<file path="src/rtl/operand_forward.sv">
// Operand forwarding between register-file read ports and ALU inputs: replaces stale
// read data with the youngest recorded writeback, forces x0 to zero, counts forwards.
module operand_forward #(
  parameter int unsigned XLEN   = 32,
  parameter int unsigned ADDR_W = 4,
  parameter int unsigned DEPTH  = 1
) (
  input  logic            clk,
  input  logic            rst_n,
  input  logic            clk_enable,
  input  logic [4:0]      rs1_sf,
  input  logic [4:0]      rs2_sf,
  input  logic            wr_en_s3,
  input  logic [4:0]      rd_s3,
  input  logic [XLEN-1:0] wr_data_s3,
  input  logic [XLEN-1:0] rf_data_a,
  input  logic [XLEN-1:0] rf_data_b,
  input  logic            cnt_clear,
  output logic [XLEN-1:0] op_a,
  output logic [XLEN-1:0] op_b,
  output logic            fwd_a,
  output logic            fwd_b,
  output logic [15:0]     fwd_count
);

  logic [4:0]        rs1_q, rs2_q;
  logic [DEPTH-1:0]  slot_valid_q;
  logic [ADDR_W-1:0] slot_idx_q  [DEPTH];
  logic [XLEN-1:0]   slot_data_q [DEPTH];
  logic [15:0]       fwd_count_q, fwd_count_d;
  logic [16:0]       cnt_sum;
  logic [XLEN:0]     sel_a, sel_b;

  // Returns {forwarded, data}; scanning oldest-to-youngest lets the youngest match win.
  function automatic logic [XLEN:0] pick_operand(input logic [4:0]      rs,
                                                 input logic [XLEN-1:0] rf);
    logic [XLEN:0] res;
    res = {1'b0, rf};
    for (int i = int'(DEPTH) - 1; i >= 0; i--) begin
      if (slot_valid_q[i] && (slot_idx_q[i] == rs[ADDR_W-1:0])) begin
        res = {1'b1, slot_data_q[i]};
      end
    end
    if (rs == 5'd0) begin
      res = '0;
    end
    return res;
  endfunction

  always_comb begin
    sel_a = pick_operand(rs1_q, rf_data_a);
    sel_b = pick_operand(rs2_q, rf_data_b);
  end

  assign fwd_a     = sel_a[XLEN];
  assign op_a      = sel_a[XLEN-1:0];
  assign fwd_b     = sel_b[XLEN];
  assign op_b      = sel_b[XLEN-1:0];
  assign fwd_count = fwd_count_q;

  always_comb begin
    cnt_sum     = {1'b0, fwd_count_q} + 17'(fwd_a) + 17'(fwd_b);
    fwd_count_d = fwd_count_q;
    if (cnt_clear) begin
      fwd_count_d = '0;
    end else if (cnt_sum[16]) begin
      fwd_count_d = 16'hFFFF;
    end else begin
      fwd_count_d = cnt_sum[15:0];
    end
  end

  always_ff @(posedge clk or negedge rst_n) begin
    if (!rst_n) begin
      rs1_q        <= '0;
      rs2_q        <= '0;
      slot_valid_q <= '0;
      fwd_count_q  <= '0;
    end else if (clk_enable) begin
      rs1_q       <= rs1_sf;
      rs2_q       <= rs2_sf;
      fwd_count_q <= fwd_count_d;
      for (int i = int'(DEPTH) - 1; i > 0; i--) begin
        slot_valid_q[i] <= slot_valid_q[i-1];
      end
      slot_valid_q[0] <= wr_en_s3 && (rd_s3 != 5'd0);
    end
  end

  // Payload is qualified by the valid bits, so it needs no reset.
  always_ff @(posedge clk) begin
    if (clk_enable) begin
      for (int i = int'(DEPTH) - 1; i > 0; i--) begin
        slot_idx_q[i]  <= slot_idx_q[i-1];
        slot_data_q[i] <= slot_data_q[i-1];
      end
      slot_idx_q[0]  <= rd_s3[ADDR_W-1:0];
      slot_data_q[0] <= wr_data_s3;
    end
  end

endmodule

</file>
<file path="config.mk">
export PLATFORM = ihp-sg13g2
export DESIGN_NAME = operand_forward
export DESIGN_NICKNAME = d
export VERILOG_FILES = /design/src/rtl/operand_forward.sv
export SDC_FILE = /design/constraint.sdc
export NUM_CORES = 1
export LEC_CHECK = 0
export BUFFER_PORTS_ARGS = -buffer_cell sg13g2_buf_2
export CORE_ASPECT_RATIO = 1.25
export CORE_MARGIN = 20
export CORE_UTILIZATION = 44
export CTS_BUF_LIST = sg13g2_buf_16
export DETAILED_ROUTE_END_ITERATION = 16
export PLACE_DENSITY = 0.78
export SKIP_LAST_GASP = 1
export SLEW_MARGIN = 5
export SYNTH_ARGS = -nofsm -noshare
export SYNTH_HDL_FRONTEND = slang
export SYNTH_SLANG_ARGS = --single-unit
export TNS_END_PERCENT = 1
</file>
<file path="constraint.sdc">
create_clock -name clk -period 1.5 [get_ports clk]
set_clock_uncertainty 0.1 [all_clocks]
set_input_delay 0.3 -clock clk [delete_from_list [all_inputs] [get_ports clk]]
set_output_delay 0.3 -clock clk [all_outputs]
set_load 0.01 [all_outputs]
</file>
# Yosys cells after proc, flatten, opt, wreduce, memory -nomap -nowiden
# Memory sizes are Yosys's and may differ from the RTL's.
# Index checks and enable logic that the tools add are counted.
# op_classes
eq_ne,2
n_mux,8
addsub,2
reduce_logical,6
# op_table
op,n
$mux 33,4
$mux 16,2
$add 16x1->17,1
$add 17x1->17,1
$logic_not 5->1,2
$eq 4x4->1,2
$reduce_bool 5->1,1
$logic_and 1x1->1,3
$mux 1,2
# totals
register_bits,27
word_cells,24
ramBits,36
mem_count,2
in_bits,116
# mem_list
name,depth,word_bits,rd,rd_clocked_by_memory_dff,wr,line,text
slot_data_q,1,32,1,0,1,29,logic [XLEN-1:0] slot_data_q [DEPTH];
slot_idx_q,1,4,1,0,1,28,logic [ADDR_W-1:0] slot_idx_q [DEPTH];

# Depth between registers and ports, before layout
# Gate-level depths: netlist (run 1).
# depth
ltp_word,8
ltp_mapped,10

# Worst setup path after synthesis (run 1)
# No wires, ideal clock.
# synth_timing
path_kind,register -> register
start,"register fwd_count_q[1], in the netlist fwd_count[1]"
end,"register fwd_count_q[12], in the netlist fwd_count[12]"
setup_ns,0.118
path_slack_ns,-0.117
arrival_time_ns,1.399
path_stages_with_launch,11
t_required_ns,1.282
cell_sequence,dfrbpq_1 > buf_8 > and4_2 > and3_1 > buf_8 > and4_2 > and3_1 > a22oi_1 > buf_4 > nand3b_1 > mux2_1
# synth_via
elab_chain_cells,4
# synth_lines
item,line,text
"start, declared",30,"logic [15:0] fwd_count_q, fwd_count_d;"
"start signal, assigned",82,fwd_count_q <= fwd_count_d;
$add 16x1->17,62,"cnt_sum = {1'b0, fwd_count_q} + 17'(fwd_a) + 17'(fwd_b);"
$add 17x1->17,62,
$mux 16,66,end else if (cnt_sum[16]) begin
$mux 16,64,if (cnt_clear) begin
# No other way between the ends.
# A chain may end at the register's enable or synchronous reset.

# Worst setup path after layout (run 1)
# layout_timing
start,memory slot_idx_q[0][3]
end,output op_a[10]
# layout_via
elab_chain_cells,5
# layout_lines
item,line,text
"start, declared",28,
$mem_v2 1x4,n/a,
$eq 4x4->1,40,if (slot_valid_q[i] && (slot_idx_q[i] == rs[ADDR_W-1:0])) begin
$logic_and 1x1->1,40,
$mux 33,40,
$mux 33,44,if (rs == 5'd0) begin
"end, declared",19,"output logic [XLEN-1:0] op_a,"
# No other way between the ends.

==> results by group, run 1 <==
STA
  – Final worst setup slack: -0.249 ns
  – Setup TNS: -12.97 ns
  – Worst-margin pin slew: around 0.26 ns
  – Fin. Hold Viols: 0
  – Slew margin rel.: between 80 and 90%
  – Max-fanout violation count: 1
  – Max Fclk: approximately 570 MHz
  – Period utilization: 117%
  – Slew Viols, Final: 0
  – Tmin final: roughly 1.7 ns
  – RSZ-0062 raised after global routing: yes
  – # setup viols final: 82

Global route
  – Metal2 global-route usage: roughly a quarter
  – Metal4 Use GR: 0.115%
  – Gr ovfl total: 0
  – Vias in the first global route: 4,193
  – Metal3 Resource Use GR: between 15 and 20%
  – Largest net degree at the start of global routing: 17
  – GRT busiest layer: Metal2
  – Overall Global Routing Usage: 9.77%
  – Antenna violations before repair: 0
  – First-pass GRT wire length: 30,000 um

Synthesis
  – Top FF cell, synth: dfrbpq_1
  – Ys Warns: 1
  – Seq cells post-synth: 63
  – Distinct cells, synth: 29
  – Most numerous cell in the Yosys netlist: nand2_1
  – Post-synthesis sequential area ratio: between 40% and 50%
  – Post-Syn Area: ~6900 um2
  – Avg Cell Area, Syn: ~15 um2
  – Synth area leader: dfrbpq_1
  – Mapped Cells: 454
  – Most frequent cells after synthesis: nand2_1 (134), a21oi_1 (74), dfrbpq_1 (63)
  – Largest cells by area after synthesis: dfrbpq_1 (44%), nand2_1 (14%), mux2_1 (12%), a21oi_1 (9.7%), buf_1 (3.3%)
  – Share of the synthesized area in the top cell type: ~44%

Drt
  – Remaining antenna violation count after routing: 0
  – Vias per inst: around 5.5
  – Detailed router's first-iteration violation count: around 190
  – Drt pass-1 iters: 4
  – Drt wl/cell: about 27 um
  – WL final: between 20,000 and 25,000 um
  – Wl on Metal2: 10,900 um
  – Metal3 wire length: approximately 9000 um
  – Via count: approximately 4,200
  – DRC: 0
  – Metal4 WL post-DR: roughly 580 um

Die
  – Num rows: 36
  – Die W: between 150 and 200 um
  – Die height: around 180 um
  – Tap cell count: 0
  – Total Die Area: 27,500 um2
  – Core Box Area: ~15,000 um2
  – Number of I/O pins: 198
  – Initial Utilization: 45.6%

Power and ir drop
  – VDD IR max: approximately 8 mV
  – Leakage Power: ~380 nW
  – Tot Pwr: between 5 and 6 mW
  – Pwr Density: ~520 nW/um2

Place
  – DP HPWL: approximately 16,000 um
  – Final RePlAce weighted congestion: approximately 0.65
  – Placed cell count: 719
  – Number of port buffers: 197

Critical path
  – CP Launch Type: flop
  – CP Data Required Time: approximately 1.1 ns
  – Crit. End Element: output pin
  – Critical path class: flop to output pin
  – Worst EP arrival: about 1.4 ns
  – Worst Path Max Fanout: 8

Clock tree
  – Clock sink count: 63
  – CTS Hold Bufs: 0
  – H-Tree Depth: 4
  – Number of buffers created by CTS: 17
  – Clk slew on worst S/H paths: ~0.020 ns
  – Clock buffer depth: 2
  – Root Buffer: buf_16
  – Worst skew pair latency: about 0.21 ns
  – CTS tree: done

Finish
  – Area delta synth->final: 51.5%
  – Share of layout cells above drive strength 1: 36.9%
  – Ant diodes: 0
  – Final cell count without fillers: around 760
  – Nets@finish: roughly 870

Run
  – Max Cap Viol: 0

Outcome
  – Outcome: finished, violations left
  – Failing checks: max-fanout violations, negative setup slack

Worst hold path
  – Hold crit path type: primary input to flop
[stage by stage]
step / worst slack [ns] / utilization (%) / hold WS [ns] / instance area [um2]
global placement: -0.0153 / 61.3 / 0.203 / 9330
CTS: -0.161 / 68.7 / 0.152 / 10500
finish: -0.249 / 69.1 / 0.176 / 10500
detailed placement: -0.0801 / 61.3 / 0.210 / 9330
global route: -0.298 / 69.1 / 0.161 / 10500
floorplan: -0.0807 / - / 0.186 / 7200
[final cells by class]
cell class                 count  area, um2
tie                           36        261
clock buffer                  17        771
timing repair buffer         281       2690
multi-input combinational    342       3560
inverter                      10       54.4
sequential                    63       3100
fill                         747       4700
clock inverter                15       81.6
[sequential cells by signal, summed over array words and instances (netlist names)]
| signal | cells |
|---|---|
| slot_data_q | 32 |
| fwd_count | 16 |
| rs2_q | 5 |
| slot_idx_q | 4 |
| rs1_q | 5 |
| slot_valid_q | 1 |
[placed cells by master, fill, tap and decap left out, types with 2 or more instances in the layout]
cell type and count:
nand2_1 123, nor2b_1 4, nor3_1 4, mux2_1 47
a22oi_1 3, buf_1 53, a21oi_1 65, buf_2 211
and4_1 5, o21ai_1 4, nor2_2 2, inv_1 25
and4_2 2, nand4_1 3, nand2_2 11, xnor2_1 5
a221oi_1 5, nand3b_1 4, buf_8 16, and2_1 8
buf_16 17, dfrbpq_2 8, or2_2 2, nor2_1 2
a21oi_2 9, nor3_2 2, dfrbpq_1 55, nand3_1 9
nand2b_1 9, and3_1 6, nor4_1 4, tiehi 36
[power by group]
part | total, mW | internal [mW] | switching [mW]
sequential | 2.47 | 2.40 | 0.0691
clock | 2.31 | 1.66 | 0.645
combinational | 0.720 | 0.382 | 0.338
total | 5.50 | 4.44 | 1.05
[routing by layer]
| metal | vias to the layer above | share of wire (%) |
|---|---|---|
| Metal1 | 2164 | - |
| Metal2 | 1926 | 53 |
| Metal3 | 117 | 44 |
| Metal4 | 0 | 2.8 |
| Metal5 | - | 0 |
[kinds of logic after synthesis]
| family | share of synthesized area (%) |
|---|---|
| flip-flops | 44.5 |
| other | 0.105 |
| multiplexers | 12.3 |
| AO/OA/AOI/OAI | 12.1 |
| XOR/XNOR | 1.25 |
| AND/OR/NAND/NOR | 24.2 |
| buffers and inverters | 5.65 |
[repair_timing]
| action | in CTS | in global routing |
|---|---|---|
| resized for setup | 47 | 9 |
| endpoints found under the setup margin | 78 | 82 |
| pin swaps | 20 | 6 |
| setup buffers | 10 | 3 |
[critical path, stage by stage (launching register included)]
cell,delay [ns]
dfrbpq_2,0.20
nand2b_1,0.10
nand4_1,0.14
buf_2,0.13
or2_2,0.23
buf_8,0.13
nand2_2,0.04
a21oi_1,0.06
buf_2,0.10
[worst paths after layout]
| path | depth (start not counted) | slack [ns] | from | endpoint |
|---|---|---|---|---|
| max | 8 | -0.25 | slot_idx_q[0][3]$_DFFE_PP_ | op_a[10] |
| min | 2 | 0.18 | wr_data_s3[15] | slot_data_q[0][15]$_DFFE_PP_ |
| max reg2reg | 9 | -0.16 | slot_idx_q[0][3]$_DFFE_PP_ | fwd_count[8]$_DFFE_PN0P_ |
| min reg2reg | 1 | 0.22 | rs1_q[4]$_DFFE_PN0P_ | rs1_q[4]$_DFFE_PN0P_ |
| max in group asynchronous | 2 | 0.72 | rst_n | fwd_count[0]$_DFFE_PN0P_ |
| min in group asynchronous | 1 | 0.25 | rst_n | fwd_count[1]$_DFFE_PN0P_ |
No activity file was read; power rests on OpenSTA's default activity.
==> run 2, diff against run 1 <==
--- a/config.mk
+++ b/config.mk
@@ -11,7 +11,7 @@
 export CORE_UTILIZATION = 44
 export CTS_BUF_LIST = sg13g2_buf_16
 export DETAILED_ROUTE_END_ITERATION = 16
-export PLACE_DENSITY = 0.78
+export PLACE_DENSITY_LB_ADDON = 0.12
 export SKIP_LAST_GASP = 1
 export SLEW_MARGIN = 5
 export SYNTH_ARGS = -nofsm -noshare
==> run 2 against run 1 <==
Compared with the run above:
- the flow still finishes with violations (max-fanout violations, negative setup slack)
- setup slack gained 0.049 ns
- sequential power barely moved
- fmax up 2.9%
- clock power about the same
- non-clock buffer count is 11 higher
- hold slack worse by 0.015 ns
- cell area is 2.0% higher
- count of clock-buffer cells in the layout unchanged
- largest power group unchanged
==> results by group, run 2 (synthesis gave the netlist of run 1 again) <==
Outcome
  – Outcome: finished, violations left
  – Failing checks: max-fanout violations, negative setup slack

Power and ir drop
  – Tot Pwr: 5.50 mW (+0.13%)
  – Leakage Power: 369 nW (-2.4%)
  – Pwr Density: 513 nW/um2 (-1.9%)
  – VDD IR max: 10.1 mV (+29%)

STA
  – # setup viols final: 79 (-3.7%)
  – Hold Slack: 0.161 ns (-0.0147 ns)
  – Max Fclk: 588 MHz (+2.9%)
  – Final worst setup slack: -0.200 ns (+0.0491 ns)
  – Slew margin rel.: 90.9% (+1.4 points)
  – Tmin final: 1.70 ns (-0.0491 ns)
  – Fin. Hold Viols: 0 (unchanged)
  – Worst-margin pin slew: 0.227 ns (-0.0355 ns)
  – Slew Viols, Final: 0 (unchanged)
  – Max-fanout violation count: 1 (unchanged)
  – RSZ-0062 raised after global routing: yes
  – Period utilization: 113% (-3.3 points)

Die
  – Total Die Area: 27,500 um2 (unchanged)
  – Die height: 180 um (unchanged)
  – Initial Utilization: 45.6% (unchanged)
  – Core Box Area: 15,200 um2 (unchanged)
  – Tap cell count: 0 (unchanged)
  – Num rows: 36 (unchanged)
  – Number of I/O pins: 198 (unchanged)
  – Die W: 152 um (unchanged)

Finish
  – Ant diodes: 0 (unchanged)
  – Share of layout cells above drive strength 1: 38.5% (+1.5 points)
  – Commonest non-fill, non-tap cell in the layout: buf_2
  – Max reg flops: 32 (unchanged)
  – Area delta synth->final: 54.6%
  – Most frequent cells in the layout: buf_2 (212), nand2_1 (122), buf_1 (60), a21oi_1 (54), dfrbpq_1 (54)
  – Finished Cell Area: 10,700 um2 (+2.0%)
  – Top reg by flops: slot_data_q
  – Util after Layout: 70.5% (+1.4 points)
  – Nets@finish: 878 (+1.3%)

Drt
  – Drt wl/cell: 26.3 um (-1.3%)
  – Metal4 WL post-DR: 693 um (+21%)
  – WL final: 20,400 um (+0.12%)
  – Wl on Metal2: 11,400 um (+4.7%)
  – Vias per inst: 5.47 (-0.69%)
  – Via count: 4,238 (+0.74%)
  – Drt pass-1 iters: 4 (unchanged)
  – Metal3 wire length: 8300 um (-6.8%)
  – DRC: 0 (unchanged)
  – Remaining antenna violation count after routing: 0 (unchanged)
  – Detailed router's first-iteration violation count: 231 (+21%)

Critical path
  – CP Data Required Time: 1.10 ns (about the same)
  – Worst Path Max Fanout: 7 (-1)
  – Most used cell, CP: buf_2
  – WP buf/inv: 5 (+2)
  – CP max stage cell: dfrbpq_2
  – Worst EP arrival: 1.30 ns (-0.05 ns)
  – CP cell instances: buf_2 > nand2b_1 > nand4_1 > buf_1 > nor2_2 > buf_8 > buf_2 > nand2_1 > a21oi_1 > buf_2
  – CP Launch Type: flop
  – Crit-path max cell delay: 0.18 ns (-0.05 ns)
  – Crit. End Element: output pin
  – Crit-path leading delay family: buffers and inverters
  – Critical path class: flop to output pin

Clock tree
  – Clock sink count: 63 (unchanged)
  – CTS Hold Bufs: 0 (unchanged)
  – Root Buffer: buf_16
  – CTS tree: done
  – Clk slew on worst S/H paths: 0.02 ns (about the same)
  – H-Tree Depth: 4 (unchanged)
  – Clock buffer depth: 2 (unchanged)
  – Number of buffers created by CTS: 17 (unchanged)
  – Worst skew pair latency: 0.21 ns (about the same)

Place
  – DP HPWL: 16,500 um (+0.87%)
  – Number of port buffers: 197 (unchanged)
  – Placed Area: 9410 um2 (+0.88%)
  – Final RePlAce weighted congestion: 0.638 (-1.3%)

Global route
  – First-pass GRT wire length: 29,700 um (-1.1%)
  – Largest net degree at the start of global routing: 17 (unchanged)
  – Vias in the first global route: 4,095 (-2.3%)
  – Gr ovfl total: 0 (unchanged)
  – Overall Global Routing Usage: 9.79% (+0.025 points)
  – Antenna violations before repair: 0 (unchanged)

Run
  – Max Cap Viol: 0 (unchanged)

Worst hold path
  – Hold crit path type: primary input to flop
## run 2: changes by cell type in the layout (fill, tap and decap cells not counted), sizes merged
cell,before,now
buf,298,309
## run 2: per-layer routing
| metal | GRT usage, % | share of wire, % | vias to the layer above |
|---|---|---|---|
| Metal5 | 0 | 0 | - |
| Metal4 | 0.231 | 3.4 | 0 |
| Metal3 | 13.9 | 41 | 115 |
| Metal2 | 26.6 | 56 | 1935 |
| Metal1 | - | - | 2188 |
## run 2: timing repair
action                                  in CTS  in global routing
pin swaps                                    8                  5
setup buffers                                6                  4
resized for setup                           31                 40
endpoints found under the setup margin      80                 82
## run 2: worst min-delay path, stage by stage
cell and delay [ns]:
buf_2 0.06, nand2_1 0.04, o21ai_1 0.04
## run 2: final timing paths
check,slack (ns),cells after the start,from,to
setup / recovery,-0.20,10,rs1_q[0]$_DFFE_PN0P_,op_a[9]
hold / removal,0.16,3,rs2_sf[0],rs2_q[0]$_DFFE_PN0P_
setup reg to reg,-0.18,9,rs1_q[0]$_DFFE_PN0P_,fwd_count[7]$_DFFE_PN0P_
hold reg to reg,0.21,2,fwd_count[6]$_DFFE_PN0P_,fwd_count[6]$_DFFE_PN0P_
max in group asynchronous,0.80,2,rst_n,rs1_q[2]$_DFFE_PN0P_
min in group asynchronous,0.20,1,rst_n,fwd_count[12]$_DFFE_PN0P_
## run 2: area by class of cell
cell class | instances | area [um2]
Fill cell | 730 | 4490
Multi-Input combinational cell | 342 | 3620
Inverter | 10 | 54.4
Clock buffer | 17 | 771
Tie cell | 36 | 261
Clock inverter | 15 | 81.6
Timing Repair Buffer | 292 | 2840
Sequential cell | 63 | 3100
## run 2: power breakdown
group,internal (mW),switching [mW]
combinational,0.400,0.340
sequential,2.40,0.0697
clock,1.66,0.631
## run 2: per-stage QoR
stage	setup WS (ns)	setup TNS [ns]	instances
after floorplan	-0.0807	-0.199	489
after global placement	-0.0496	-1.25	733
after detailed placement	-0.121	-3.32	733
after CTS	-0.222	-13.74	771
after global routing	-0.283	-19.60	775
final	-0.200	-11.43	775
==> run 3, diff against run 2 <==
--- a/config.mk
+++ b/config.mk
@@ -8,11 +8,10 @@
 export BUFFER_PORTS_ARGS = -buffer_cell sg13g2_buf_2
 export CORE_ASPECT_RATIO = 1.25
 export CORE_MARGIN = 20
-export CORE_UTILIZATION = 44
+export CORE_UTILIZATION = 45
 export CTS_BUF_LIST = sg13g2_buf_16
 export DETAILED_ROUTE_END_ITERATION = 16
 export PLACE_DENSITY_LB_ADDON = 0.12
-export SKIP_LAST_GASP = 1
 export SLEW_MARGIN = 5
 export SYNTH_ARGS = -nofsm -noshare
 export SYNTH_HDL_FRONTEND = slang
==> constraint.sdc (replaced) <==
create_clock -name clk -period 2 [get_ports clk]
set_clock_uncertainty 0.1 [all_clocks]
set_input_delay 0.4 -clock clk [delete_from_list [all_inputs] [get_ports clk]]
set_output_delay 0.4 -clock clk [all_outputs]
set_load 0.01 [all_outputs]
==> run 3 against run 2 <==
Compared with the run above:
- the flow finishes with violations (max-fanout violations)
- highest routed layer unchanged
- clock power decreased by 28%
- critical path type unchanged
- sequential cell count unchanged
- first-iteration DRC count fell by 29%
- combinational power fell by 36%
- largest power group unchanged
- via count decreased by 7.3%
- global-route usage decreased by 0.57 points
- critical path depth decreased by 3
- cell count is 7.5% lower
==> results by group, run 3 (synthesis gave the netlist of run 1 again) <==
Outcome
  – Outcome: finished, violations left
  – Failing checks: max-fanout violations

Run
  – Max Cap Viol: 0 (unchanged)

STA
  – Max Fclk: approximately 520 MHz
  – Max-fanout violation count: 1 (unchanged)
  – Fin. Hold Viols: 0 (unchanged)
  – Setup TNS: 0 ns (+11.43 ns)
  – RSZ-0062 raised after global routing: yes
  – Tmin final: 1.90 ns
  – Slew Viols, Final: 0 (unchanged)
  – # setup viols final: 0 (-100%)
  – Worst-margin pin slew: 0.243 ns (+0.0152 ns)
  – Period utilization: a little over nine tenths
  – Final worst setup slack: 0.0952 ns (+0.295 ns)
  – Slew margin rel.: 90.3% (-0.61 points)

Worst hold path
  – Hold path depth: 2 (-1)
  – Hold crit path type: flop to flop
  – Worst Hold End: fwd_count[9]$_DFFE_PN0P_
  – Hold Startpoint: fwd_count[9]$_DFFE_PN0P_

Critical path
  – CP Data Required Time: 1.50 ns (+0.40 ns)
  – Crit path depth: 7 (-3)
  – R2R setup slack: 0.21 ns (+0.39 ns)
  – Worst EP arrival: 1.40 ns (+0.10 ns)
  – CP Launch Type: flop
  – WP buf/inv: 2 (-3)
  – R2r worst-path depth: 9 (unchanged)
  – RR Startpoint: slot_idx_q[0][2]$_DFFE_PP_
  – CP max stage cell: nor2_2
  – Worst Path Max Fanout: 8 (+1)
  – Crit. End Element: output pin
  – CP cell instances: xnor2_1 > nand4_1 > nor2_2 > buf_4 > nand2_1 > a21oi_1 > buf_2
  – Critical path class: flop to output pin
  – Reg2reg end: fwd_count[4]$_DFFE_PN0P_
  – Crit-path leading delay family: simple AND/OR/NAND/NOR gates
  – Crit path from: slot_idx_q[0][2]$_DFFE_PP_
  – Crit-path max cell delay: 0.22 ns (+0.04 ns)

Clock tree
  – Number of buffers created by CTS: 17 (unchanged)
  – H-Tree Depth: 4 (unchanged)
  – CTS tree: done
  – Clock buffer depth: 2 (unchanged)
  – Worst skew pair latency: 0.21 ns (about the same)
  – Clk slew on worst S/H paths: 0.02 ns (about the same)
  – Root Buffer: buf_16
  – Clock sink count: 63 (unchanged)
  – Post-CTS Setup Bufs: 0 (-6)

Drt
  – Drt pass-1 iters: 4 (unchanged)
  – Metal3 wire length: 7910 um (-4.7%)
  – Metal4 WL post-DR: 521 um (-25%)
  – Wl on Metal2: 10,300 um (-9.2%)
  – Vias per inst: 5.48 (+0.21%)
  – Drt wl/cell: 26.2 um (-0.48%)
  – WL final: 18,800 um (-7.9%)
  – Via count: 3,929 (-7.3%)
  – DRC: 0 (unchanged)
  – Detailed router's first-iteration violation count: 165 (-29%)
  – Remaining antenna violation count after routing: 0 (unchanged)

Global route
  – Overall Global Routing Usage: 9.23% (-0.57 points)
  – Largest net degree at the start of global routing: 17 (unchanged)
  – Antenna violations before repair: 0 (unchanged)
  – Gr ovfl total: 0 (unchanged)
  – Vias in the first global route: 3,917 (-4.3%)
  – First-pass GRT wire length: 27,400 um (-7.7%)

Finish
  – Commonest non-fill, non-tap cell in the layout: buf_2
  – Nets@finish: 834 (-5.0%)
  – Share of layout cells above drive strength 1: 31.9% (-6.5 points)
  – Area delta synth->final: 41.5%
  – Top reg by flops: slot_data_q
  – Finished Cell Area: 9820 um2 (-8.5%)
  – Max reg flops: 32 (unchanged)
  – Most frequent cells in the layout: buf_2 (204), nand2_1 (134), a21oi_1 (74), dfrbpq_1 (63), mux2_1 (47)
  – Ant diodes: 0 (unchanged)
  – Util after Layout: 65.1% (-5.4 points)

Die
  – Die height: 179 um (-0.87%)
  – Core Box Area: 15,100 um2 (-0.86%)
  – Initial Utilization: 46.0% (+0.39 points)
  – Tap cell count: 0 (unchanged)
  – Num rows: 36 (unchanged)
  – Total Die Area: 27,000 um2 (-1.7%)
  – Die W: 151 um (-0.82%)
  – Number of I/O pins: 198 (unchanged)

Power and ir drop
  – Tot Pwr: 3.98 mW (-28%)
  – Pwr Density: 405 nW/um2 (-21%)
  – Leakage Power: 390 nW (+5.7%)
  – VDD IR max: 20.3 mV (+100%)

Place
  – Final RePlAce weighted congestion: 0.510 (-20%)
  – Number of port buffers: 197 (unchanged)
  – Dpl ws: 0.177 ns (+0.297 ns)
  – Placed Area: 9020 um2 (-4.1%)
  – DP HPWL: 15,700 um (-4.5%)
## run 3: where the power goes
part | total, mW | switching, mW | internal (mW)
Combinational | 0.471 | 0.226 | 0.245
Clock | 1.66 | 0.438 | 1.22
Sequential | 1.85 | 0.0513 | 1.80
Total | 3.98 | 0.715 | 3.26
## run 3: per-layer routing
metal   track usage, %  vias up  share of wire [%]
Metal1               -     2080                  -
Metal2            24.7     1756                 55
Metal3            13.4       93                 42
Metal4           0.102        0                2.8
Metal5               0        -                  0
## run 3: how the worst max path moves through the flow
stage | endpoint | slack, ns
6_report | op_a[4] | 0.1
5_1_grt | op_a[4] | -0.04
4_1_cts | op_b[7] | 0.01
3_5_place_dp | op_a[29] | 0.18
3_3_place_gp | op_b[7] | 0.22
2_1_floorplan | fwd_count[12]$_DFFE_PN0P_ | 0.38
## run 3: layout make-up
type	count	area (um2)
tie cells	36	261
inverters	10	54.4
clock buffers	17	771
repair buffers	248	2180
clock inverters	1	5.44
flip-flops and latches	63	3090
multi-input cells	342	3470
fillers	825	5270
## run 3: repair_timing
action / in CTS / in global routing
setup endpoints to repair: 25 / 52
hold buffers: 0 / 0
pin swaps: 0 / 2
resized for setup: 1 / 7
## run 3: tightest hold or removal path: stages (launching register included)
cell      delay (ns)
dfrbpq_1        0.18
a21oi_1         0.05
nor3_1          0.03
## run 3: metrics by stage
step | cells | hold WS (ns)
3_5_place_dp | 699 | 0.198
3_3_place_gp | 699 | 0.191
5_1_grt | 717 | 0.217
6_report | 717 | 0.203
4_1_cts | 717 | 0.203
2_1_floorplan | 489 | 0.186
